This run uses the IHP SG13G2 PDK with a modified .lib file. The gates' delay, capacitance and power values were changed, so the results differ from those of the original IHP SG13G2. The other PDK files (.lef, .gds, wire RC) are unchanged.

==> src/rtl/act_bank_ctrl.sv <==
// Ping-pong bank sequencer for the activation SRAM: fills the free bank from DMA, plays a full bank out as L reads + DRAIN_CYCLES idle + done pulse.
// Start-to-first-read latency 1 cycle; DMA is stalled while the target bank is full. Perf counters exist only with ACT_BANK_CTRL_PERF_EN.
module act_bank_ctrl #(
    parameter int ADDR_WIDTH   = 7,
    parameter int DRAIN_CYCLES = 13
) (
    input  logic                  clk,
    input  logic                  rst,
    input  logic                  flush,
    input  logic                  dma_valid,
    input  logic                  dma_last,
    output logic                  dma_ready,
    output logic                  we,
    output logic [ADDR_WIDTH-1:0] waddr,
    output logic                  bank_sel_wr,
    input  logic                  tile_start,
    input  logic                  tile_keep,
    output logic                  tile_ready,
    output logic                  tile_busy,
    output logic                  tile_done,
    output logic                  rd_en,
    output logic [ADDR_WIDTH-1:0] k_idx,
    output logic                  bank_sel_rd,
    output logic [1:0]            bank_full,
    output logic                  ovf_err,
    output logic [31:0]           perf_read_cycles,
    output logic [31:0]           perf_starve_cycles
);

    typedef enum logic [1:0] {S_IDLE, S_READ, S_DRAIN, S_DONE} state_t;

    localparam int DC_W = (DRAIN_CYCLES > 1) ? $clog2(DRAIN_CYCLES) : 1;
    localparam logic [DC_W-1:0]       DC_LAST = DC_W'((DRAIN_CYCLES > 0) ? DRAIN_CYCLES - 1 : 0);
    localparam logic [DC_W-1:0]       DC_ONE  = DC_W'(1);
    localparam logic [ADDR_WIDTH-1:0] PTR_MAX = '1;
    localparam logic [ADDR_WIDTH-1:0] PTR_ONE = ADDR_WIDTH'(1);
    localparam logic [ADDR_WIDTH:0]   LEN_ONE = (ADDR_WIDTH+1)'(1);

    state_t                state_q, state_d;
    logic [ADDR_WIDTH-1:0] wr_ptr_q, wr_ptr_d;
    logic                  wr_bank_q, wr_bank_d;
    logic [1:0]            bank_full_q, bank_full_d;
    logic [ADDR_WIDTH:0]   len_q [2];
    logic [ADDR_WIDTH:0]   len_d [2];
    logic                  ovf_q, ovf_d;
    logic                  rd_bank_q, rd_bank_d;
    logic                  keep_q, keep_d;
    logic [ADDR_WIDTH-1:0] k_idx_q, k_idx_d;
    logic                  rd_en_q, rd_en_d;
    logic                  bank_sel_rd_q, bank_sel_rd_d;
    logic                  tile_done_q, tile_done_d;
    logic [DC_W-1:0]       drain_cnt_q, drain_cnt_d;

    assign dma_ready   = !bank_full_q[wr_bank_q];
    assign we          = dma_valid && dma_ready;
    assign waddr       = wr_ptr_q;
    assign bank_sel_wr = wr_bank_q;
    assign tile_ready  = (state_q == S_IDLE) && bank_full_q[rd_bank_q];
    assign tile_busy   = (state_q != S_IDLE);
    assign tile_done   = tile_done_q;
    assign rd_en       = rd_en_q;
    assign k_idx       = k_idx_q;
    assign bank_sel_rd = bank_sel_rd_q;
    assign bank_full   = bank_full_q;
    assign ovf_err     = ovf_q;

    always_comb begin
        state_d       = state_q;
        wr_ptr_d      = wr_ptr_q;
        wr_bank_d     = wr_bank_q;
        bank_full_d   = bank_full_q;
        len_d[0]      = len_q[0];
        len_d[1]      = len_q[1];
        ovf_d         = ovf_q;
        rd_bank_d     = rd_bank_q;
        keep_d        = keep_q;
        k_idx_d       = k_idx_q;
        rd_en_d       = 1'b0;
        bank_sel_rd_d = bank_sel_rd_q;
        tile_done_d   = 1'b0;
        drain_cnt_d   = drain_cnt_q;

        // A bank closes on dma_last or when it runs out of rows; running out is an overflow.
        if (we) begin
            if (dma_last || wr_ptr_q == PTR_MAX) begin
                bank_full_d[wr_bank_q] = 1'b1;
                len_d[wr_bank_q]       = {1'b0, wr_ptr_q} + LEN_ONE;
                wr_ptr_d               = '0;
                wr_bank_d              = !wr_bank_q;
                if (!dma_last) begin
                    ovf_d = 1'b1;
                end
            end else begin
                wr_ptr_d = wr_ptr_q + PTR_ONE;
            end
        end

        case (state_q)
            S_IDLE: begin
                if (tile_start && tile_ready) begin
                    state_d       = S_READ;
                    rd_en_d       = 1'b1;
                    k_idx_d       = '0;
                    keep_d        = tile_keep;
                    bank_sel_rd_d = rd_bank_q;
                end
            end
            S_READ: begin
                if ({1'b0, k_idx_q} == (len_q[rd_bank_q] - LEN_ONE)) begin
                    if (DRAIN_CYCLES == 0) begin
                        state_d     = S_DONE;
                        tile_done_d = 1'b1;
                    end else begin
                        state_d     = S_DRAIN;
                        drain_cnt_d = '0;
                    end
                end else begin
                    rd_en_d = 1'b1;
                    k_idx_d = k_idx_q + PTR_ONE;
                end
            end
            S_DRAIN: begin
                if (drain_cnt_q == DC_LAST) begin
                    state_d     = S_DONE;
                    tile_done_d = 1'b1;
                end else begin
                    drain_cnt_d = drain_cnt_q + DC_ONE;
                end
            end
            S_DONE: begin
                state_d = S_IDLE;
                if (!keep_q) begin
                    bank_full_d[rd_bank_q] = 1'b0;
                    rd_bank_d              = !rd_bank_q;
                end
            end
            default: state_d = S_IDLE;
        endcase

        if (flush) begin
            state_d       = S_IDLE;
            wr_ptr_d      = '0;
            wr_bank_d     = 1'b0;
            bank_full_d   = 2'b00;
            ovf_d         = 1'b0;
            rd_bank_d     = 1'b0;
            keep_d        = 1'b0;
            rd_en_d       = 1'b0;
            bank_sel_rd_d = 1'b0;
            tile_done_d   = 1'b0;
        end
    end

    always_ff @(posedge clk or posedge rst) begin
        if (rst) begin
            state_q       <= S_IDLE;
            wr_ptr_q      <= '0;
            wr_bank_q     <= 1'b0;
            bank_full_q   <= 2'b00;
            len_q[0]      <= '0;
            len_q[1]      <= '0;
            ovf_q         <= 1'b0;
            rd_bank_q     <= 1'b0;
            keep_q        <= 1'b0;
            k_idx_q       <= '0;
            rd_en_q       <= 1'b0;
            bank_sel_rd_q <= 1'b0;
            tile_done_q   <= 1'b0;
            drain_cnt_q   <= '0;
        end else begin
            state_q       <= state_d;
            wr_ptr_q      <= wr_ptr_d;
            wr_bank_q     <= wr_bank_d;
            bank_full_q   <= bank_full_d;
            len_q[0]      <= len_d[0];
            len_q[1]      <= len_d[1];
            ovf_q         <= ovf_d;
            rd_bank_q     <= rd_bank_d;
            keep_q        <= keep_d;
            k_idx_q       <= k_idx_d;
            rd_en_q       <= rd_en_d;
            bank_sel_rd_q <= bank_sel_rd_d;
            tile_done_q   <= tile_done_d;
            drain_cnt_q   <= drain_cnt_d;
        end
    end

`ifdef ACT_BANK_CTRL_PERF_EN
    logic [31:0] perf_rd_q, perf_st_q;
    logic        starve;

    // Starvation: compute asked for a tile while the next bank to read is still empty.
    assign starve = (state_q == S_IDLE) && tile_start && !bank_full_q[rd_bank_q];

    always_ff @(posedge clk or posedge rst) begin
        if (rst) begin
            perf_rd_q <= '0;
            perf_st_q <= '0;
        end else if (flush) begin
            perf_rd_q <= '0;
            perf_st_q <= '0;
        end else begin
            if (rd_en_q && perf_rd_q != '1) begin
                perf_rd_q <= perf_rd_q + 32'd1;
            end
            if (starve && perf_st_q != '1) begin
                perf_st_q <= perf_st_q + 32'd1;
            end
        end
    end

    assign perf_read_cycles   = perf_rd_q;
    assign perf_starve_cycles = perf_st_q;
`else
    assign perf_read_cycles   = 32'd0;
    assign perf_starve_cycles = 32'd0;
`endif

endmodule

==> config.mk <==
export PLATFORM = ihp-sg13g2
export DESIGN_NAME = act_bank_ctrl
export DESIGN_NICKNAME = d
export VERILOG_FILES = /design/src/rtl/act_bank_ctrl.sv
export SDC_FILE = /design/constraint.sdc
export NUM_CORES = 1
export LEC_CHECK = 0
export ABC_CLOCK_PERIOD_IN_PS = 1500
export BUFFER_PORTS_ARGS = -buffer_cell sg13g2_buf_2
export CELL_PAD_IN_SITES_DETAIL_PLACEMENT = 2
export CELL_PAD_IN_SITES_GLOBAL_PLACEMENT = 2
export CORE_MARGIN = 24
export CORE_UTILIZATION = 25
export DETAILED_ROUTE_END_ITERATION = 8
export GPL_TIMING_DRIVEN = 0
export LIB_FILES = /design/modified/sg13g2_stdcell_typ_1p20V_25C.lib
export PLACE_DENSITY_LB_ADDON = 0.1
export SYNTH_ARGS = -nofsm -noshare
export SYNTH_HDL_FRONTEND = slang
export SYNTH_SLANG_ARGS = --single-unit
==> constraint.sdc <==
create_clock -name clk -period 1.5 [get_ports clk]
set_input_delay 0 -clock clk [delete_from_list [all_inputs] [get_ports clk]]
set_output_delay 0 -clock clk [all_outputs]
set_load 0.05 [all_outputs]
==> ihp-sg13g2_excerpts/config.mk <==
# From ihp-sg13g2/config.mk (excerpt)
# The design's config.mk overrides what is set with ?=.
export DONT_USE_CELLS += \
sg13g2_lgcp_1 \
sg13g2_sighold \
sg13g2_slgcp_1 \
sg13g2_dfrbp_2
export CORE_MARGIN ?= 17.5
export PLACE_DENSITY ?= 0.65
export MIN_ROUTING_LAYER    ?= Metal2
export MAX_ROUTING_LAYER    ?= Metal5
==> ihp-sg13g2_excerpts/tech.lef <==
# From ihp-sg13g2/lef/sg13g2_tech.lef (excerpt)
LAYER Metal1
  TYPE ROUTING ;
  DIRECTION HORIZONTAL ;
  PITCH 0.42 ;
  WIDTH 0.16 ;
END Metal1
LAYER Metal2
  TYPE ROUTING ;
  DIRECTION VERTICAL ;
  PITCH 0.48 ;
  WIDTH 0.20 ;
END Metal2
LAYER Metal3
  TYPE ROUTING ;
  DIRECTION HORIZONTAL ;
  PITCH 0.42 ;
  WIDTH 0.20 ;
END Metal3
LAYER Metal4
  TYPE ROUTING ;
  DIRECTION VERTICAL ;
  PITCH 0.48 ;
  WIDTH 0.20 ;
END Metal4
LAYER Metal5
  TYPE ROUTING ;
  DIRECTION HORIZONTAL ;
  PITCH 0.42 ;
  WIDTH 0.20 ;
END Metal5
# From ihp-sg13g2/lef/sg13g2_stdcell.lef (excerpt)
SITE CoreSite
  CLASS CORE ;
  SIZE 0.48 BY 3.78 ;
END CoreSite
==> ihp-sg13g2_excerpts/setRC.tcl <==
# From ihp-sg13g2/setRC.tcl (excerpt)
# Resistance in kohm and capacitance in pF, per um of wire. Final timing uses extracted values instead.
set_layer_rc -layer Metal2 -resistance 2.53519E-03 -capacitance 1.69121E-04
set_layer_rc -layer Metal3 -resistance 1.54329E-03 -capacitance 1.82832E-04
set_layer_rc -layer Metal4 -resistance 6.31424E-04 -capacitance 1.66454E-04
set_layer_rc -layer Metal5 -resistance 6.84051E-04 -capacitance 8.57431E-05
set_wire_rc -signal -resistance 2.07259E-03 -capacitance 1.73072E-04
set_wire_rc -clock -resistance 2.48603E-03 -capacitance 1.44812E-04
==> ihp-sg13g2_excerpts/modified/cells.lib <==
/* modified .lib: these are not the original PDK's values */
/* An excerpt, not the whole library; the values are the modified ones that the flow read. Cells:
   for some kinds of gate, the type with the most total area after synthesis of run 1. It also
   covers part of the worst setup path after layout of run 1. Some of that path's arcs have their
   delay table, with only the index points near the path's slews and loads. Where several tables fit
   an arc's edges, the slowest sets its delay; tables that set no delay on this path are left out.
   Further tables are examples, with their first few index points only. Everything else is left out.
   */
/* /design/modified/sg13g2_stdcell_typ_1p20V_25C.lib (modified) */
library (sg13g2_stdcell_typ_1p20V_25C) {
  delay_model : table_lookup;
  capacitive_load_unit (1,pf);
  leakage_power_unit : "1pW";
  time_unit : "1ns";
  voltage_unit : "1V";
  nom_voltage : 1.2;
  power_lut_template (POWER_7x7ds1) {
    variable_1 : input_transition_time;
    variable_2 : total_output_net_capacitance;
  }
  lu_table_template (TIMING_DELAY_7x7ds1) {
    variable_1 : input_net_transition;
    variable_2 : total_output_net_capacitance;
  }
  power_lut_template (passive_POWER_7x1ds1) {
    variable_1 : input_transition_time;
  }
  cell (sg13g2_a21o_1) {
    area : 12.7008;
    cell_leakage_power : 169.377;
    pin (X) {
      direction : "output";
      function : "((A1*A2)+B1)";
      timing () {
        related_pin : "A1";
        timing_sense : positive_unate;
        timing_type : combinational;
        cell_rise (TIMING_DELAY_7x7ds1) {
          index_1 ("0.0186, 0.0966");
          index_2 ("0.001, 0.0234, 0.039");
          values ( \
            "0.0710765, 0.133285, 0.172016", \
            "0.102646, 0.164964, 0.203677" \
          );
        }
      }
    }
    pin (A1) {
      direction : "input";
      capacitance : 0.00266323;
      rise_capacitance : 0.00265578;
      fall_capacitance : 0.00267069;
    }
    pin (A2) {
      direction : "input";
      capacitance : 0.00275119;
      rise_capacitance : 0.00279436;
      fall_capacitance : 0.00270801;
    }
    pin (B1) {
      direction : "input";
      capacitance : 0.002579;
      rise_capacitance : 0.00264204;
      fall_capacitance : 0.00251596;
    }
  }
  cell (sg13g2_and2_1) {
    area : 9.072;
    cell_leakage_power : 126.601;
    pin (X) {
      direction : "output";
      function : "(A*B)";
    }
    pin (A) {
      direction : "input";
      capacitance : 0.0020849;
      rise_capacitance : 0.00208638;
      fall_capacitance : 0.00208341;
    }
    pin (B) {
      direction : "input";
      capacitance : 0.00207962;
      rise_capacitance : 0.00212339;
      fall_capacitance : 0.00203585;
    }
  }
  cell (sg13g2_and4_1) {
    area : 14.5152;
    pin (X) {
      direction : "output";
      function : "(A*B*C*D)";
      timing () {
        related_pin : "A";
        timing_sense : positive_unate;
        timing_type : combinational;
        cell_rise (TIMING_DELAY_7x7ds1) {
          index_1 ("0.0186, 0.0966");
          index_2 ("0.001, 0.0234");
          values ( \
            "0.12061, 0.208449", \
            "0.152492, 0.241058" \
          );
        }
      }
    }
    pin (A) {
      direction : "input";
      capacitance : 0.00194321;
      rise_capacitance : 0.00193225;
      fall_capacitance : 0.00195417;
    }
    pin (B) {
      direction : "input";
      capacitance : 0.00204655;
      rise_capacitance : 0.00207481;
      fall_capacitance : 0.00201827;
    }
    pin (C) {
      direction : "input";
      capacitance : 0.00204278;
      rise_capacitance : 0.00207868;
      fall_capacitance : 0.00200688;
    }
    pin (D) {
      direction : "input";
      capacitance : 0.0020493;
      rise_capacitance : 0.00209294;
      fall_capacitance : 0.00200565;
    }
  }
  cell (sg13g2_buf_1) {
    area : 7.2576;
    cell_leakage_power : 183.126;
    pin (X) {
      direction : "output";
      function : "A";
      internal_power () {
        related_pin : "A";
        rise_power (POWER_7x7ds1) {
          index_1 ("0.0186, 0.0966");
          index_2 ("0.001, 0.0234, 0.039");
          values ( \
            "0.00588585, 0.00630815, 0.00629731", \
            "0.00560634, 0.00595248, 0.00603159" \
          );
        }
      }
    }
    pin (A) {
      direction : "input";
      capacitance : 0.00153911;
      rise_capacitance : 0.00155906;
      fall_capacitance : 0.00151915;
    }
  }
  cell (sg13g2_buf_2) {
    area : 9.072;
    pin (X) {
      direction : "output";
      function : "A";
      timing () {
        related_pin : "A";
        timing_sense : positive_unate;
        timing_type : combinational;
        cell_fall (TIMING_DELAY_7x7ds1) {
          index_1 ("0.0966, 0.174, 0.3294");
          index_2 ("0.001, 0.0468");
          values ( \
            "0.077863, 0.128119", \
            "0.0969456, 0.148726", \
            "0.123867, 0.179454" \
          );
        }
      }
    }
    pin (A) {
      direction : "input";
      capacitance : 0.0017811;
      rise_capacitance : 0.00181084;
      fall_capacitance : 0.00175135;
    }
  }
  cell (sg13g2_buf_4) {
    area : 14.5152;
    pin (X) {
      direction : "output";
      function : "A";
      timing () {
        related_pin : "A";
        timing_sense : positive_unate;
        timing_type : combinational;
        cell_rise (TIMING_DELAY_7x7ds1) {
          index_1 ("0.0186, 0.0966, 0.174");
          index_2 ("0.001, 0.0936");
          values ( \
            "0.0566902, 0.117178", \
            "0.0900496, 0.151483", \
            "0.113655, 0.177067" \
          );
        }
      }
    }
    pin (A) {
      direction : "input";
      capacitance : 0.00251746;
      rise_capacitance : 0.00262426;
      fall_capacitance : 0.00241067;
    }
  }
  cell (sg13g2_dfrbpq_1) {
    area : 48.9888;
    cell_leakage_power : 500.306;
    pin (Q) {
      direction : "output";
      function : "IQ";
    }
    pin (CLK) {
      direction : "input";
      capacitance : 0.00207726;
      rise_capacitance : 0.00222701;
      fall_capacitance : 0.00190255;
      internal_power () {
        rise_power (passive_POWER_7x1ds1) {
          index_1 ("0.0186, 0.0966");
          values ( \
            "0.0119305, 0.0115133" \
          );
        }
      }
    }
    pin (D) {
      direction : "input";
      capacitance : 0.00106471;
      rise_capacitance : 0.00105715;
      fall_capacitance : 0.00107229;
    }
    pin (RESET_B) {
      direction : "input";
      capacitance : 0.00381499;
      rise_capacitance : 0.00382244;
      fall_capacitance : 0.00380879;
    }
    ff (IQ,IQN) {
      clear : "RESET_B'";
      clocked_on : "CLK";
      next_state : "D";
    }
  }
  cell (sg13g2_dfrbpq_2) {
    area : 50.8032;
    pin (Q) {
      direction : "output";
      function : "IQ";
      timing () {
        related_pin : "CLK";
        timing_sense : non_unate;
        timing_type : rising_edge;
        cell_rise (TIMING_DELAY_7x7ds1) {
          index_1 ("0.0186, 0.0966");
          index_2 ("0.001, 0.0468, 0.078");
          values ( \
            "0.145707, 0.208143, 0.246039", \
            "0.178374, 0.240803, 0.278671" \
          );
        }
      }
    }
    pin (CLK) {
      direction : "input";
      capacitance : 0.00208429;
      rise_capacitance : 0.0022343;
      fall_capacitance : 0.00190928;
    }
    pin (D) {
      direction : "input";
      capacitance : 0.00106746;
      rise_capacitance : 0.00106;
      fall_capacitance : 0.00107493;
    }
    pin (RESET_B) {
      direction : "input";
      capacitance : 0.00384804;
      rise_capacitance : 0.00385581;
      fall_capacitance : 0.00384157;
    }
    ff (IQ,IQN) {
      clear : "RESET_B'";
      clocked_on : "CLK";
      next_state : "D";
    }
  }
  cell (sg13g2_inv_1) {
    area : 5.4432;
    cell_leakage_power : 64.2633;
    pin (Y) {
      direction : "output";
      function : "!(A)";
      timing () {
        related_pin : "A";
        timing_sense : negative_unate;
        timing_type : combinational;
        cell_rise (TIMING_DELAY_7x7ds1) {
          index_1 ("0.0186, 0.0966, 0.174");
          index_2 ("0.001, 0.0234, 0.039");
          values ( \
            "0.0236494, 0.0976314, 0.147358", \
            "0.0458084, 0.146486, 0.198193", \
            "0.0568782, 0.185185, 0.242923" \
          );
        }
      }
    }
    pin (A) {
      direction : "input";
      capacitance : 0.00263805;
      rise_capacitance : 0.00268566;
      fall_capacitance : 0.00259045;
    }
  }
  cell (sg13g2_mux2_1) {
    area : 18.144;
    cell_leakage_power : 450.8;
    pin (X) {
      direction : "output";
      function : "(!S*A0)+(S*A1)";
      timing () {
        related_pin : "S";
        timing_sense : negative_unate;
        timing_type : combinational;
        when : "(A0 * !A1)";
        cell_fall (TIMING_DELAY_7x7ds1) {
          index_1 ("0.0186, 0.0966");
          index_2 ("0.001, 0.0234, 0.039");
          values ( \
            "0.108113, 0.159654, 0.187833", \
            "0.134154, 0.185638, 0.213912" \
          );
        }
      }
      internal_power () {
        related_pin : "S";
        rise_power (POWER_7x7ds1) {
          index_1 ("0.0186, 0.0966, 0.174");
          index_2 ("0.001, 0.0234");
          values ( \
            "0.00780602, 0.00813334", \
            "0.00772747, 0.00803819", \
            "0.00770064, 0.00795047" \
          );
        }
      }
    }
    pin (A0) {
      direction : "input";
      capacitance : 0.00197419;
      rise_capacitance : 0.00200434;
      fall_capacitance : 0.00194404;
    }
    pin (A1) {
      direction : "input";
      capacitance : 0.00204807;
      rise_capacitance : 0.0020781;
      fall_capacitance : 0.00201805;
    }
    pin (S) {
      direction : "input";
      capacitance : 0.00358572;
      rise_capacitance : 0.00361858;
      fall_capacitance : 0.00355286;
    }
  }
  cell (sg13g2_nand2_1) {
    area : 7.2576;
    cell_leakage_power : 81.2456;
    pin (Y) {
      direction : "output";
      function : "!(A*B)";
      timing () {
        related_pin : "A";
        timing_sense : negative_unate;
        timing_type : combinational;
        cell_rise (TIMING_DELAY_7x7ds1) {
          index_1 ("0.0186, 0.0966");
          index_2 ("0.001, 0.0234");
          values ( \
            "0.0224908, 0.0859917", \
            "0.0432685, 0.128218" \
          );
        }
      }
    }
    pin (A) {
      direction : "input";
      capacitance : 0.00204901;
      rise_capacitance : 0.00207862;
      fall_capacitance : 0.0020194;
    }
    pin (B) {
      direction : "input";
      capacitance : 0.00211447;
      rise_capacitance : 0.00219818;
      fall_capacitance : 0.00203074;
    }
  }
  cell (sg13g2_nor2_1) {
    area : 7.2576;
    cell_leakage_power : 82.9235;
    pin (Y) {
      direction : "output";
      function : "!(A+B)";
    }
    pin (A) {
      direction : "input";
      capacitance : 0.0022197;
      rise_capacitance : 0.00219889;
      fall_capacitance : 0.0022405;
    }
    pin (B) {
      direction : "input";
      capacitance : 0.00213091;
      rise_capacitance : 0.00218472;
      fall_capacitance : 0.0020771;
    }
  }
  cell (sg13g2_nor2_2) {
    area : 10.8864;
    pin (Y) {
      direction : "output";
      function : "!(A+B)";
      timing () {
        related_pin : "B";
        timing_sense : negative_unate;
        timing_type : combinational;
        cell_rise (TIMING_DELAY_7x7ds1) {
          index_1 ("0.0186, 0.0966");
          index_2 ("0.001, 0.0234");
          values ( \
            "0.0326139, 0.104283", \
            "0.0541641, 0.139904" \
          );
        }
      }
    }
    pin (A) {
      direction : "input";
      capacitance : 0.00423642;
      rise_capacitance : 0.00420305;
      fall_capacitance : 0.0042698;
    }
    pin (B) {
      direction : "input";
      capacitance : 0.00409115;
      rise_capacitance : 0.00419832;
      fall_capacitance : 0.00398398;
    }
  }
  cell (sg13g2_o21ai_1) {
    area : 9.072;
    cell_leakage_power : 165.898;
    pin (Y) {
      direction : "output";
      function : "!((A1+A2)*B1)";
      timing () {
        related_pin : "A2";
        timing_sense : negative_unate;
        timing_type : combinational;
        cell_fall (TIMING_DELAY_7x7ds1) {
          index_1 ("0.0186, 0.0966");
          index_2 ("0.001, 0.0234");
          values ( \
            "0.0440411, 0.149714", \
            "0.0700735, 0.18899" \
          );
        }
      }
    }
    pin (A1) {
      direction : "input";
      capacitance : 0.00340527;
      rise_capacitance : 0.00349882;
      fall_capacitance : 0.00331171;
    }
    pin (A2) {
      direction : "input";
      capacitance : 0.00337401;
      rise_capacitance : 0.00356282;
      fall_capacitance : 0.0031852;
    }
    pin (B1) {
      direction : "input";
      capacitance : 0.00324173;
      rise_capacitance : 0.00333262;
      fall_capacitance : 0.00315084;
    }
  }
  cell (sg13g2_or2_1) {
    area : 9.072;
    cell_leakage_power : 125.236;
    pin (X) {
      direction : "output";
      function : "(A+B)";
      timing () {
        related_pin : "A";
        timing_sense : positive_unate;
        timing_type : combinational;
        cell_rise (TIMING_DELAY_7x7ds1) {
          index_1 ("0.0186, 0.0966, 0.174");
          index_2 ("0.001, 0.0234");
          values ( \
            "0.0343837, 0.074628", \
            "0.0570535, 0.0976171", \
            "0.0716732, 0.112767" \
          );
        }
      }
    }
    pin (A) {
      direction : "input";
      capacitance : 0.0021725;
      rise_capacitance : 0.00216418;
      fall_capacitance : 0.00218081;
    }
    pin (B) {
      direction : "input";
      capacitance : 0.00202147;
      rise_capacitance : 0.00206708;
      fall_capacitance : 0.00197584;
    }
  }
  cell (sg13g2_tielo) {
    area : 7.2576;
    cell_leakage_power : 57.2695;
    pin (L_LO) {
      direction : "output";
      function : "0";
    }
  }
  cell (sg13g2_xnor2_1) {
    area : 14.5152;
    cell_leakage_power : 194.767;
    pin (Y) {
      direction : "output";
      function : "!(A^B)";
      timing () {
        related_pin : "A";
        timing_sense : non_unate;
        timing_type : combinational;
        cell_rise (TIMING_DELAY_7x7ds1) {
          index_1 ("0.0186, 0.0966");
          index_2 ("0.001, 0.0234, 0.039");
          values ( \
            "0.041341, 0.141675, 0.210024", \
            "0.0622727, 0.166123, 0.234748" \
          );
        }
      }
    }
    pin (A) {
      direction : "input";
      capacitance : 0.00550935;
      rise_capacitance : 0.00554188;
      fall_capacitance : 0.00547683;
    }
    pin (B) {
      direction : "input";
      capacitance : 0.00498654;
      rise_capacitance : 0.00500742;
      fall_capacitance : 0.00496567;
    }
  }
}
(results with the modified .lib)
# Word level (Yosys, flattened, before mapping)
# Index checks and enable logic that the tools add are counted.
[word_totals] reg_bits=45 input_bits=7 out_inout_bits=89
[op_classes] add_sub_neg=5 magnitude_cmp=7 eq_ne=15 muxes=56 bitwise_logic=5 n_reduce_logical=27
[op_table] cell="two-way mux 7 bit" count=5
[op_table] cell="two-way mux 8 bit" count=4
[op_table] cell="two-way mux 1 bit" count=28
[op_table] cell="two-way mux 2 bit" count=9
[op_table] cell="bitwise mux 16 bit" count=1
[op_table] cell="nonzero test 2 bit" count=8
[op_table] cell="adder 7 x 1 -> 7 bit, second input constant" count=2
[op_table] cell="case mux 7 bit (2 select lines)" count=1
[op_table] cell="AND reduction 3 bit" count=4
[op_table] cell="inequality test 2 bit, second input constant" count=5
[op_table] cell="adder 7 x 1 -> 8 bit, second input constant" count=1
[op_table] cell="demux 8 bit (select 1 bit)" count=1
[op_table] cell="== test 7 x 8 -> 1 bit" count=1
[op_table] cell="two-way mux 4 bit" count=2
[op_table] cell="case mux 2 bit (4 select lines)" count=1
[op_table] cell="case mux 4 bit (2 select lines)" count=1
[op_table] cell="AND reduction 2 bit" count=4
[op_table] cell="subtractor 8 x 1 -> 8 bit, second input constant" count=1
[op_table] cell="== test 7 bit, second input constant" count=1
[op_table] cell="logical AND 1 bit" count=6
[op_table] cell="inequality test 3 bit, second input constant" count=2
[op_table] cell="adder 4 x 1 -> 4 bit, second input constant" count=1
[op_table] cell="== test 2 bit, second input constant" count=2
[op_table] cell="== test 4 bit, second input constant" count=1
[op_table] cell="other kinds (16)" count=23

# Logic depth before layout (Yosys ltp)
# Gate-level depths: netlist of run 1.
[logic_depth] ltp_word=11 mapped_depth=11

# Worst setup path after synthesis of run 1
# No wires, ideal clock.
[synth_path] path_kind="reg-to-reg" from="reg state_q[0]" to="reg bank_sel_rd_q, in the netlist bank_sel_rd" t_arrival_ps=1414 path_slack_ps=-20 stages_incl_launch_ff=8 path_buffers=1 synth_period_minus_slack_ps=1520 cell_sequence="dfrbpq_1 > buf_1 > inv_1 > nand2_1 > a21oi_1 > nand2_1 > mux2_1 > nor2b_1"
[synth_via] elab_chain_cells=5
[synth_lines] item="from (decl)" line="39" text="state_t state_q, state_d;"
[synth_lines] item="from (signal assigned)" line="171" text="state_q <= state_d;"
[synth_lines] item="logical NOT 2 bit" line="58" text="assign tile_ready = (state_q == S_IDLE) && bank_full_q[rd_bank_q];"
[synth_lines] item="logical AND 1 bit" line="58"
[synth_lines] item="via tile_ready" line="18" text="output logic tile_ready,"
[synth_lines] item="logical AND 1 bit" line="100" text="if (tile_start && tile_ready) begin"
[synth_lines] item="nonzero test 2 bit (no line)"
[synth_lines] item="AND reduction 2 bit (no line)"
[synth_lines] item="to (signal assigned)" line="182" text="bank_sel_rd_q <= bank_sel_rd_d;"
[synth_lines] item="to (decl)" line="50" text="logic bank_sel_rd_q, bank_sel_rd_d;"
# The timed path passes the listed nets, and every way through them passes these cells.
# A chain may end at the register's enable or synchronous reset.

# Worst setup path after layout of run 1
[layout_path] from="reg wr_ptr_q[0], in the netlist waddr[0]" to="reg len_q[15] in the netlist's numbering"
[layout_via] elab_chain_cells=3
[layout_lines] item="from (decl)" line="40" text="logic [ADDR_WIDTH-1:0] wr_ptr_q, wr_ptr_d;"
[layout_lines] item="from (signal assigned)" line="172" text="wr_ptr_q <= wr_ptr_d;"
[layout_lines] item="branches (longest 3 deep; another with adder 7 x 1 -> 8 bit)"
[layout_lines] item="to (decl)" line="43" text="logic [ADDR_WIDTH:0] len_q [2];"
# Parallel ways; which one is timed is not known.

# Use of the excerpt's cells after synthesis of run 1
[synth_cell_usage] cell="dfrbpq_1" count=45 area_um2=2204.5
[synth_cell_usage] cell="buf_1" count=71 area_um2=515.3
[synth_cell_usage] cell="mux2_1" count=23 area_um2=417.3
[synth_cell_usage] cell="o21ai_1" count=26 area_um2=235.9
[synth_cell_usage] cell="nor2_1" count=22 area_um2=159.7
[synth_cell_usage] cell="nand2_1" count=21 area_um2=152.4
[synth_cell_usage] cell="xnor2_1" count=9 area_um2=130.6
[synth_cell_usage] cell="inv_1" count=16 area_um2=87.1
[synth_cell_usage] cell="or2_1" count=9 area_um2=81.6
[synth_cell_usage] cell="a21o_1" count=6 area_um2=76.2
[synth_cell_usage] cell="and2_1" count=6 area_um2=54.4
[synth_cell_usage] cell="and4_1" count=2 area_um2=29.0
[synth_cell_usage] cell="buf_2" count=3 area_um2=27.2
[synth_cell_usage] cell="nor2_2" count=2 area_um2=21.8
[synth_cell_usage] cell="buf_4" count=1 area_um2=14.5
[synth_cell_usage] cell="tielo" count=1 area_um2=7.3
[synth_cell_usage] cell="other types (19)" count=77 area_um2=977.7
[synth_cell_usage] cell="total" count=340 area_um2=5192.6

# Worst setup path after layout of run 1, arc by arc
# With extracted wires. A load is pins plus wire; the timer also models wire resistance, so a delay can differ from the table's value at that load.
[layout_launch] path_kind="reg-to-reg" launch_clock_arrival_ns=0.1229
[layout_arcs] cell="dfrbpq_2" pins="CLK->Q" edges="rise->rise" input_wire_delay_ns=0.0000 input_transition_ns=0.0216 output_load_pF=0.0160 arc_delay_ns=0.1673 t_out_ns=0.2902
[layout_arcs] cell="buf_16" pins="A->X" edges="rise->rise" input_wire_delay_ns=0.0001 input_transition_ns=0.0394 output_load_pF=0.0137 arc_delay_ns=0.0548 t_out_ns=0.3452
[layout_arcs] cell="buf_4" pins="A->X" edges="rise->rise" input_wire_delay_ns=0.0001 input_transition_ns=0.0148 output_load_pF=0.0381 arc_delay_ns=0.0790 t_out_ns=0.4243
[layout_arcs] cell="and4_1" pins="A->X" edges="rise->rise" input_wire_delay_ns=0.0003 input_transition_ns=0.0420 output_load_pF=0.0083 arc_delay_ns=0.1590 t_out_ns=0.5835
[layout_arcs] cell="buf_8" pins="A->X" edges="rise->rise" input_wire_delay_ns=0.0001 input_transition_ns=0.0610 output_load_pF=0.0124 arc_delay_ns=0.0647 t_out_ns=0.6484
[layout_arcs] cell="and3_1" pins="C->X" edges="rise->rise" input_wire_delay_ns=0.0002 input_transition_ns=0.0174 output_load_pF=0.0086 arc_delay_ns=0.1358 t_out_ns=0.7844
[layout_arcs] cell="buf_8" pins="A->X" edges="rise->rise" input_wire_delay_ns=0.0001 input_transition_ns=0.0559 output_load_pF=0.0216 arc_delay_ns=0.0656 t_out_ns=0.8500
[layout_arcs] cell="and2_2" pins="B->X" edges="rise->rise" input_wire_delay_ns=0.0003 input_transition_ns=0.0204 output_load_pF=0.0077 arc_delay_ns=0.1044 t_out_ns=0.9547
[layout_arcs] cell="o21ai_1" pins="A2->Y" edges="rise->fall" input_wire_delay_ns=0.0001 input_transition_ns=0.0383 output_load_pF=0.0113 arc_delay_ns=0.1008 t_out_ns=1.0555
[layout_arcs] cell="buf_2" pins="A->X" edges="fall->fall" input_wire_delay_ns=0.0001 input_transition_ns=0.1094 output_load_pF=0.0104 arc_delay_ns=0.0914 t_out_ns=1.1470
[layout_arcs] cell="nor2_2" pins="B->Y" edges="fall->rise" input_wire_delay_ns=0.0001 input_transition_ns=0.0250 output_load_pF=0.0138 arc_delay_ns=0.0760 t_out_ns=1.2231
[layout_arcs] cell="buf_2" pins="A->X" edges="rise->rise" input_wire_delay_ns=0.0002 input_transition_ns=0.0792 output_load_pF=0.0215 arc_delay_ns=0.0932 t_out_ns=1.3165
[layout_arcs] cell="mux2_1" pins="S->X" edges="rise->fall" input_wire_delay_ns=0.0004 input_transition_ns=0.0440 output_load_pF=0.0020 arc_delay_ns=0.1188 t_out_ns=1.4357
[layout_path_end] t_arrival_ns=1.4358 required_ns=1.5225 path_slack_ns=0.0867

(results with the modified .lib)
==> summary.txt, run 1 <==
Outcome
  • Outcome: complete, no violations

Global route
  • Grt total ovfl: 0
  • Number of global-route vias before repair: 2837
  • Global-route wire length before repair: 20360 um
  • Largest net degree at the start of global routing: 9
  • Aggregate global-route resource usage: 4.963%
  • Initial antenna violation count: 0

Route
  • Via count: 2440
  • Drt wl/cell: 27.88 um
  • Post-route ant nets: 0
  • Drt total wl: 13460 um
  • Drt initial violations: 72
  • Number of remaining DRC errors: 0
  • Vias per cell: 5.052
  • First drt pass iteration count: 4

Critical path
  • Startpoint types: flop
  • CP Max Fanout: 8
  • Kind of critical path: flop to flop
  • Reg2Reg Launch Point: waddr[0]
  • Critical Path End Type: flop
  • Worst Path Arrival: 1.44 ns
  • R2R Path End: len_q[15]
  • Critical Path RT: 1.52 ns
  • Worst r2r path cells: 12
  • Reg2reg setup slack: 0.09 ns

Synth
  • Syn avg cell area: 15.27 sq um
  • Sequential share of the synthesized area: 42.45%
  • Xor/xnor share of the synthesized area: 4.752%
  • Netlist cell types: 35
  • Register bit total from synthesis: 45
  • Cells after Synth: 340
  • Total of warnings raised by yosys: 1
  • Mux cell area share after synthesis: 9.504%
  • Share of the synthesized area in the top cell type: 42.45%
  • Top FF cell, synth: dfrbpq_1
  • Top cells by area, synth: dfrbpq_1 (42%), buf_1 (9.9%), mux2_1 (8.0%)
  • Simple-gate area share of the yosys netlist: 19.36%
  • Synth Cell Area: 0.005193 sq mm
  • Compound-cell area share of the yosys netlist: 9.605%
  • Largest family of logic cells by synthesized area: simple AND/OR/NAND/NOR gates
  • Area leader, netlist: dfrbpq_1

Clock network
  • Clock transition at path regs: 0.02 ns
  • CTS root buffer: buf_8
  • Worst skew pair latency: 0.12 ns
  • Clock Sinks: 45
  • CTS Buffer Depth: 2
  • CTS tree: done
  • H-tree Lvls: 3
  • CTS Buf Count: 9

Die
  • Die Span Y: 192.1 um
  • Initial Util: 25.78%
  • Full die area: 0.03691 sq mm
  • # IOs: 96
  • Core Rows: 37
  • Die width: 192.1 um
  • Core area: 0.02014 sq mm
  • Well-Tap Cells: 0

Timing
  • Slew margin rel.: 86.28%
  • Slew @ Worst Pin: 0.3440 ns
  • Max-fanout violation count: 0
  • Clk_skew: 0.002677 ns
  • Crit path time final: 1.413 ns
  • Final worst slack: 0.08674 ns
  • Max-slew violation count: 0
  • Final Hold Viols: 0
  • Final setup fails: 0
  • Peak Freq: 707.6 MHz
  • Period utilization: 94.22%

Cells and area
  • Layout overhead on the synthesized area: 26.10%
  • Commonest non-fill, non-tap cell in the layout: buf_1
  • Share of layout cells above drive strength 1: 15.53%
  • Final nets: 489
  • Most frequent cells in the layout: buf_1 (94), tielo (64), dfrbpq_1 (44)
  • N_diodes: 0
  • Design area: 0.006548 sq mm

Job
  • Max-cap violations: 0

Min path
  • Hold Path Depth: 2
  • Hold EP: bank_full[0]
  • Hold wc startpoint: flush
  • Type of the worst min-delay path: primary input to flop

Pwr
  • LEAKAGE: 880.4 nW
  • Pwr/cell area: 551.9 mW/mm^2
  • IR drop worst, VDD: 8.789 mV

Placed design
  • Placement Setup Slack: -0.2243 ns
  • HPWL Detailed: 10970 um
  • GPL Wtd Cong: 0.5332
  • Input/output buffers: 31
  • DP Area: 0.006046 sq mm
[metal layers]
layer	wire [um]	vias up	global-route usage [%]
Metal4	121	0	0
Metal5	0	-	0
Metal1	-	1339	-
Metal3	6477	17	8.618
Metal2	6865	1084	11.50
[power breakdown]
part           total (W)  switching, W  internal (W)
logic           0.000847      0.000537      0.000310
registers        0.00197     0.0000534       0.00192
clock network   0.000796      0.000266      0.000528
total            0.00361      0.000857       0.00276
[through the flow]
step | total power [W] | std cells | TNS [ns] | hold slack [ns] | utilization (%)
after floorplan | 0.002599 | 403 | 0 | 0.05123 | -
after global placement | 0.002761 | 434 | -0.3647 | 0.1431 | 29.48
after detailed placement | 0.002789 | 449 | -3.402 | 0.1445 | 30.02
after CTS | 0.003626 | 476 | 0 | 0.006376 | 31.90
after global routing | 0.003790 | 483 | -0.008643 | 0.009869 | 32.51
final | 0.003614 | 483 | 0 | 0.01487 | 32.51
[cells in the mapped netlist, drive strengths merged, types with 7 or more instances]
master	n
dfrbpq	45
xnor2	9
nand3	7
xor2	8
nor2	24
nand2b	10
buf	78
a21oi	7
nor2b	8
o21ai	26
inv	16
mux2	23
or2	9
nand2	21
[critical path: stages, from the launching register on]
cell and delay, ns:
dfrbpq_2 0.17, buf_16 0.05, buf_4 0.08, and4_1 0.16
buf_8 0.06, and3_1 0.14, buf_8 0.07, and2_2 0.10
o21ai_1 0.10, buf_2 0.09, nor2_2 0.08, buf_2 0.09
mux2_1 0.12
[sequential cells by signal, indices dropped and copies added, names as in the netlist]
name / flops
len_q: 16
k_idx: 7
waddr: 7
drain_cnt_q: 4
bank_full: 2
state_q: 2
bank_sel_rd: 1
bank_sel_wr: 1
keep_q: 1
ovf_err: 1
rd_bank_q: 1
rd_en: 1
tile_done: 1
[final cells by class]
type | count | area [sq um]
Timing Repair Buffer | 68 | 615.1
Inverter | 16 | 88.91
Fill cell | 1456 | 13590
Sequential cell | 45 | 2206
Multi-Input combinational cell | 200 | 2253
Buffer | 78 | 664.1
Tie cell | 64 | 464.5
Clock buffer | 12 | 255.8
[logic make-up (layout without fill, tap and decap cells)]
kind of cell | Yosys count | in the layout
AND/OR/NAND/NOR | 109 | 109
buffers and inverters | 94 | 174
AO/OA/AOI/OAI | 49 | 49
flip-flops | 45 | 45
multiplexers | 25 | 25
XOR/XNOR | 17 | 17
other | 1 | 64
[what timing repair did]
action                     CTS  global route
hold buffers                 0             0
pin swaps                    7             8
setup endpoints to repair   31            35
setup buffers               15             7
gates resized for setup      3            17
[how the worst max path moves through the flow]
stage,start,slack (ns),end,cells after the start
2_1_floorplan,bank_sel_wr,0.06,waddr[1],8
3_3_place_gp,rd_bank_q,-0.09,k_idx[3],9
3_5_place_dp,rd_bank_q,-0.22,k_idx[3],10
4_1_cts,waddr[0],0.003,bank_full[1],12
5_1_grt,waddr[0],-0.009,len_q[8],12
6_report,waddr[0],0.09,len_q[15],12
Power figures use the tool's default switching activity.
==> inputs of run 2 (changes only) <==
--- a/config.mk
+++ b/config.mk
@@ -15,6 +15,7 @@
 export GPL_TIMING_DRIVEN = 0
 export LIB_FILES = /design/modified/sg13g2_stdcell_typ_1p20V_25C.lib
 export PLACE_DENSITY_LB_ADDON = 0.1
+export RECOVER_POWER = 25
 export SYNTH_ARGS = -nofsm -noshare
 export SYNTH_HDL_FRONTEND = slang
 export SYNTH_SLANG_ARGS = --single-unit
(results with the modified .lib)
==> run 2 against run 1 <==
Clock skew about the same. Critical path type unchanged. First-iteration DRC count is 8.3% higher. Maximum frequency about the same. Worst setup slack gained 0.0011 ns. Non-clock buffer count did not move. Utilization decreased by 0.14 points. Critical path depth unchanged. Wire length about the same. Largest power group unchanged. Register-to-register slack about the same. Via count up 0.25%.
==> summary.txt, run 2 (synthesized netlist as in run 1, its figures left out) <==
Outcome
  • Outcome: complete, no violations (unchanged)

Clock network
  • H-tree Lvls: 3 (unchanged)
  • CTS Buf Count: 9 (unchanged)
  • Clock transition at path regs: 0.02 ns (about the same)
  • CTS tree: done (unchanged)
  • CTS Buffer Depth: 2 (unchanged)
  • CTS root buffer: buf_8 (unchanged)
  • Clock Sinks: 45 (unchanged)
  • Hold-fix buffers, CTS: 0 (unchanged)
  • Worst skew pair latency: 0.12 ns (about the same)

Die
  • Initial Util: 25.78% (unchanged)
  • Die Span Y: 192.1 um (unchanged)
  • Full die area: 0.03691 sq mm (unchanged)
  • Well-Tap Cells: 0 (unchanged)
  • # IOs: 96 (unchanged)
  • Die width: 192.1 um (unchanged)
  • Core Rows: 37 (unchanged)
  • Core area: 0.02014 sq mm (unchanged)

Critical path
  • Worst Path Arrival: 1.43 ns (was 1.44 ns)
  • Startpoint types: flop (unchanged)
  • Kind of critical path: flop to flop (unchanged)
  • Critical Path End Type: flop (unchanged)
  • Critical Path RT: 1.52 ns (about the same)
  • CP Max Fanout: 8 (unchanged)

Global route
  • Aggregate global-route resource usage: 4.963% (unchanged)
  • Grt total ovfl: 0 (unchanged)
  • Global-route wire length before repair: 20360 um (unchanged)
  • Largest net degree at the start of global routing: 9 (unchanged)
  • Number of global-route vias before repair: 2837 (unchanged)
  • Initial antenna violation count: 0 (unchanged)

Pwr
  • P_int: 0.002745 W (was 0.002756 W)
  • Gate power share: 23.2% (was 23.4%)
  • Flop pwr share: 54.7% (was 54.5%)
  • IR drop worst, VDD: 8.789 mV (about the same)
  • P_sw: 0.0008581 W (was 0.0008569 W)
  • Pwr/cell area: 552.7 mW/mm^2 (was 551.9 mW/mm^2)
  • Clock network power share: 22.1% (was 22.0%)
  • Net Sw Frac: 23.81% (was 23.71%)
  • LEAKAGE: 879.9 nW (was 880.4 nW)

Placed design
  • Dpl cells: 449 (unchanged)
  • Placement Setup Slack: -0.2243 ns (unchanged)
  • HPWL Detailed: 10970 um (unchanged)
  • GPL Wtd Cong: 0.5332 (unchanged)
  • DP Area: 0.006046 sq mm (unchanged)
  • Input/output buffers: 31 (unchanged)

Cells and area
  • Cell Count, Final, Fillers Out: 483 (unchanged)
  • N_diodes: 0 (unchanged)
  • Commonest non-fill, non-tap cell in the layout: buf_1 (unchanged)
  • Number of flip-flops in the largest register: 16 (unchanged)
  • Design area: 0.006521 sq mm (was 0.006548 sq mm)
  • Most frequent cells in the layout: buf_1 (109), tielo (64), dfrbpq_1 (44) (was buf_1 (94), tielo (64), dfrbpq_1 (44))
  • Final nets: 489 (unchanged)
  • Layout overhead on the synthesized area: 25.58% (was 26.10%)
  • Top reg by flops: len_q (unchanged)
  • Share of layout cells above drive strength 1: 12.42% (was 15.53%)

Route
  • First drt pass iteration count: 4 (unchanged)
  • Drt initial violations: 78 (was 72)
  • Via count: 2446 (was 2440)
  • Post-route ant nets: 0 (unchanged)
  • Vias per cell: 5.064 (was 5.052)
  • Drt wl/cell: 27.85 um (was 27.88 um)
  • Number of remaining DRC errors: 0 (unchanged)
  • Drt total wl: 13450 um (was 13460 um)

Timing
  • Final setup fails: 0 (unchanged)
  • Period utilization: 94.15% (was 94.22%)
  • Final Hold Viols: 0 (unchanged)
  • Peak Freq: 708.1 MHz (was 707.6 MHz)
  • Slew margin rel.: 86.46% (was 86.28%)
  • Final worst slack: 0.08782 ns (was 0.08674 ns)
  • Worst hold slack: 0.01481 ns (was 0.01487 ns)
  • Crit path time final: 1.412 ns (was 1.413 ns)
  • Clk_skew: 0.002544 ns (was 0.002677 ns)
  • Max-fanout violation count: 0 (unchanged)
  • Slew @ Worst Pin: 0.3396 ns (was 0.3440 ns)
  • Max-slew violation count: 0 (unchanged)

Job
  • Max-cap violations: 0 (unchanged)

Min path
  • Type of the worst min-delay path: primary input to flop (unchanged)
[run 2: cell types whose count changed in the layout (fill, tap and decap cells not counted)]
cell / before / now
buf_1: 94 / 109
buf_2: 43 / 28
[run 2: worst paths after layout]
path	from	to	slack [ns]	depth (start not counted)
worst max-delay path	waddr[0]	len_q[15]	0.09	12
worst max register to register	waddr[0]	len_q[15]	0.09	12
worst min-delay path	flush	bank_full[0]	0.01	2
worst min register to register	len_q[11]	len_q[11]	0.26	1
min in group asynchronous	rst	len_q[5]	0.16	2
max in group asynchronous	rst	len_q[0]	0.94	4
[run 2: power groups by stage]
| stage | Clock (W) | Combinational, W | Sequential [W] |
|---|---|---|---|
| floorplan | 0 | 0.000535 | 0.00206 |
| global route | 0.000882 | 0.000913 | 0.00198 |
| CTS | 0.000823 | 0.000830 | 0.00197 |
| detailed placement | 0 | 0.000805 | 0.00198 |
| global placement | 0 | 0.000778 | 0.00198 |
| finish | 0.000797 | 0.000836 | 0.00197 |
[run 2: worst max-delay path: stages (launching register included)]
cell      delay, ns
dfrbpq_2       0.17
buf_16         0.05
buf_4          0.08
and4_1         0.16
buf_8          0.06
and3_1         0.14
buf_8          0.07
and2_2         0.10
o21ai_1        0.10
buf_2          0.09
nor2_2         0.08
buf_2          0.09
mux2_1         0.12
[run 2: layer usage]
| layer | vias up | global-route usage (%) | wire, um | share of wire [%] |
|---|---|---|---|---|
| Metal1 | 1339 | - | - | - |
| Metal2 | 1094 | 11.50 | 6866 | 51 |
| Metal3 | 13 | 8.618 | 6486 | 48 |
| Metal4 | 0 | 0 | 99 | 0.74 |
| Metal5 | - | 0 | 0 | 0 |
[run 2: area by class of cell]
class	count	area, sq um
Fill cell	1461	13620
Inverter	16	88.91
Tie cell	64	464.5
Buffer	78	664.1
Clock buffer	12	255.8
Timing Repair Buffer	68	587.9
Sequential cell	45	2206
Multi-Input combinational cell	200	2253
[run 2: per-stage QoR]
stage          utilization (%)   TNS (ns)  total power (W)
2_1_floorplan                -          0         0.002599
3_3_place_gp             29.48    -0.3647         0.002761
3_5_place_dp             30.02     -3.402         0.002789
4_1_cts                  31.90          0         0.003626
5_1_grt                  32.38  -0.008643         0.003778
6_report                 32.38          0         0.003604
[run 2: repair_timing]
action / in CTS / in global routing
gates resized for setup: 3 / 17
setup buffers: 15 / 7
pin swaps: 7 / 8
cloned: 0 / 0
setup endpoints to repair: 31 / 35
==> inputs of run 3 (changes only) <==
--- a/config.mk
+++ b/config.mk
@@ -5,7 +5,7 @@
 export SDC_FILE = /design/constraint.sdc
 export NUM_CORES = 1
 export LEC_CHECK = 0
-export ABC_CLOCK_PERIOD_IN_PS = 1500
+export ABC_CLOCK_PERIOD_IN_PS = 1200
 export BUFFER_PORTS_ARGS = -buffer_cell sg13g2_buf_2
 export CELL_PAD_IN_SITES_DETAIL_PLACEMENT = 2
 export CELL_PAD_IN_SITES_GLOBAL_PLACEMENT = 2
==> constraint.sdc (replaced) <==
create_clock -name clk -period 1.2 [get_ports clk]
set_input_delay 0 -clock clk [delete_from_list [all_inputs] [get_ports clk]]
set_output_delay 0 -clock clk [all_outputs]
set_load 0.05 [all_outputs]
(results with the modified .lib)
==> run 3 against run 2 <==
Cell count rose by 6.8%. Global-route usage rose by 0.18 points. Critical path type unchanged. Clock skew grew 0.00083 ns. Clock power up 30%. The flow now finishes with violations (negative setup slack). Power rose by 29%.
==> summary.txt, run 3 (synthesized netlist as in run 1, its figures left out) <==
Clock network
  • CTS Buf Count: 9 (unchanged)
  • H-tree Lvls: 3 (unchanged)
  • Clock Sinks: 45 (unchanged)
  • CTS tree: done (unchanged)
  • Clock transition at path regs: 0.02 ns (about the same)
  • Worst skew pair latency: 0.13 ns (was 0.12 ns)
  • Hold-fix buffers, CTS: 0 (unchanged)
  • CTS Buffer Depth: 2 (unchanged)
  • CTS root buffer: buf_8 (unchanged)

Timing
  • Final setup fails: 14 (was 0)
  • Clk_skew: 0.003377 ns (was 0.002544 ns)
  • Peak Freq: 751.1 MHz (was 708.1 MHz)
  • Slew @ Worst Pin: 0.3289 ns (was 0.3396 ns)
  • Final Hold Viols: 0 (unchanged)
  • Crit path time final: 1.331 ns (was 1.412 ns)
  • Slew margin rel.: 86.88% (was 86.46%)
  • Max-slew violation count: 0 (unchanged)
  • Max-fanout violation count: 0 (unchanged)
  • Final worst slack: -0.1314 ns (was 0.08782 ns)
  • Period utilization: 111.0% (was 94.15%)
  • RSZ-0062 raised after global routing: yes

Route
  • Via count: 2547 (was 2446)
  • Drt total wl: 14080 um (was 13450 um)
  • Post-route ant nets: 0 (unchanged)
  • Drt wl/cell: 27.28 um (was 27.85 um)
  • Vias per cell: 4.936 (was 5.064)
  • Drt initial violations: 59 (was 78)
  • Number of remaining DRC errors: 0 (unchanged)
  • First drt pass iteration count: 4 (unchanged)

Pwr
  • Pwr/cell area: 671.4 mW/mm^2 (was 552.7 mW/mm^2)
  • P_int: 0.003521 W (was 0.002745 W)
  • Clock network power share: 22.5% (was 22.1%)
  • LEAKAGE: 856.1 nW (was 879.9 nW)
  • Net Sw Frac: 24.01% (was 23.81%)
  • Gate power share: 24.2% (was 23.2%)
  • IR drop worst, VDD: 7.361 mV (was 8.789 mV)
  • P_sw: 0.001113 W (was 0.0008581 W)
  • Flop pwr share: 53.2% (was 54.7%)

Placed design
  • HPWL Detailed: 10810 um (was 10970 um)
  • Input/output buffers: 31 (unchanged)
  • Dpl cells: 449 (unchanged)
  • GPL Wtd Cong: 0.5431 (was 0.5332)
  • DP Area: 0.006087 sq mm (was 0.006046 sq mm)

Critical path
  • Startpoint types: flop (unchanged)
  • Slowest stage delay, CP: 0.17 ns (about the same)
  • CP Max Fanout: 8 (unchanged)
  • Kind of critical path: flop to flop (unchanged)
  • CP Cell Sequence: buf_16 > or4_1 > o21ai_1 > buf_2 > buf_1 > mux2_1 > a221oi_1 > buf_2 > nor4_2 > buf_2 > buf_8 > o21ai_1 > a22oi_1 (was buf_16 > buf_4 > and4_1 > buf_8 > and3_1 > buf_8 > and2_2 > o21ai_1 > buf_2 > nor2_2 > buf_2 > mux2_1)
  • Critical Path RT: 1.21 ns (was 1.52 ns)
  • Critical Path End Type: flop (unchanged)
  • Most used cell along the critical path: buf_2
  • CP max-delay cell: dfrbpq_2 (unchanged)
  • Worst Path Arrival: 1.35 ns (was 1.43 ns)

Die
  • # IOs: 96 (unchanged)
  • Well-Tap Cells: 0 (unchanged)
  • Core area: 0.02014 sq mm (unchanged)
  • Initial Util: 25.78% (unchanged)
  • Core Rows: 37 (unchanged)
  • Die Span Y: 192.1 um (unchanged)
  • Die width: 192.1 um (unchanged)
  • Full die area: 0.03691 sq mm (unchanged)

Cells and area
  • Design area: 0.006904 sq mm (was 0.006521 sq mm)
  • N_diodes: 0 (unchanged)
  • Most frequent cells in the layout: buf_1 (134), tielo (64), buf_2 (36), dfrbpq_1 (36), o21ai_1 (26) (was buf_1 (109), tielo (64), dfrbpq_1 (44))
  • Cell Count, Final, Fillers Out: 516 (was 483)
  • Layout overhead on the synthesized area: 32.95% (was 25.58%)
  • Top reg by flops: len_q (unchanged)
  • # fillers: 1481 (was 1461)
  • Share of layout cells above drive strength 1: 17.44% (was 12.42%)
  • Commonest non-fill, non-tap cell in the layout: buf_1 (unchanged)
  • Number of flip-flops in the largest register: 16 (unchanged)
  • Final nets: 519 (was 489)

Outcome
  • Outcome: finished with violations (was complete, no violations)
  • Failing checks: negative setup slack

Global route
  • Initial antenna violation count: 0 (unchanged)
  • Aggregate global-route resource usage: 5.147% (was 4.963%)
  • Grt total ovfl: 0 (unchanged)
  • Number of global-route vias before repair: 2872 (was 2837)
  • Largest net degree at the start of global routing: 9 (unchanged)
  • Global-route wire length before repair: 20920 um (was 20360 um)

Job
  • Max-cap violations: 0 (unchanged)

Min path
  • Type of the worst min-delay path: primary input to flop (unchanged)
[run 3: power groups by stage]
stage	Sequential (W)	Combinational, W	Clock (W)
6_report	0.00247	0.00112	0.00104
5_1_grt	0.00248	0.00122	0.00113
4_1_cts	0.00247	0.00109	0.00108
3_5_place_dp	0.00249	0.00100	0
3_3_place_gp	0.00249	0.000975	0
2_1_floorplan	0.00259	0.000673	0
[run 3: metrics by stage]
step                      util, %  setup slack [ns]  hold slack [ns]  total power, W  setup TNS, ns
after CTS                   34.08           -0.1514         0.002330        0.004640         -2.221
after global routing        34.28           -0.2361         0.001272        0.004842         -4.184
after detailed placement    30.23           -0.5307           0.1405        0.003490         -14.62
final                       34.28           -0.1314         0.009523        0.004635         -1.370
after global placement      29.68           -0.3873           0.1406        0.003461         -14.23
after floorplan                 -           -0.1376          0.05123        0.003260         -2.290
[run 3: worst paths after layout]
path / slack (ns) / to / from / depth (start not counted)
max: -0.13 / k_idx[5] / rd_bank_q / 13
min: 0.01 / rd_en / flush / 2
max reg2reg: -0.13 / k_idx[5] / rd_bank_q / 13
min reg2reg: 0.26 / len_q[0] / len_q[0] / 2
max in group asynchronous: 0.35 / len_q[0] / rst / 6
min in group asynchronous: 0.21 / k_idx[5] / rst / 3
[run 3: cell type report]
| type | count | area (sq um) | area share [%] |
|---|---|---|---|
| Buffer | 74 | 587.9 | 8.515 |
| Clock buffer | 15 | 277.6 | 4.021 |
| Multi-Input combinational cell | 200 | 2319 | 33.59 |
| Inverter | 16 | 88.91 | 1.288 |
| Timing Repair Buffer | 102 | 945.3 | 13.69 |
| Sequential cell | 45 | 2221 | 32.17 |
| Tie cell | 64 | 464.5 | 6.728 |
[run 3: layer usage]
metal / share of wire (%) / track usage [%] / up-vias / wire length, um
Metal2: 53 / 12.42 / 1136 / 7517
Metal3: 46 / 8.561 / 5 / 6542
Metal1: - / - / 1406 / -
Metal4: 0.11 / 0 / 0 / 15
Metal5: 0 / 0 / - / 0
[run 3: what timing repair did]
| item | 4_1_cts | 5_1_grt |
|---|---|---|
| resized for setup | 32 | 15 |
| setup endpoints to repair | 42 | 41 |
| pin swaps | 20 | 19 |
| endpoints found under the hold margin | 0 | 0 |
| setup buffers | 44 | 21 |
[run 3: worst max-delay path: cells and delay by family, from the launching register on]
family          cells  cell delay (ns)
compound gates      4             0.35
simple gates        2             0.13
mux                 1             0.12
flops               1             0.17
buf+inv             6             0.44
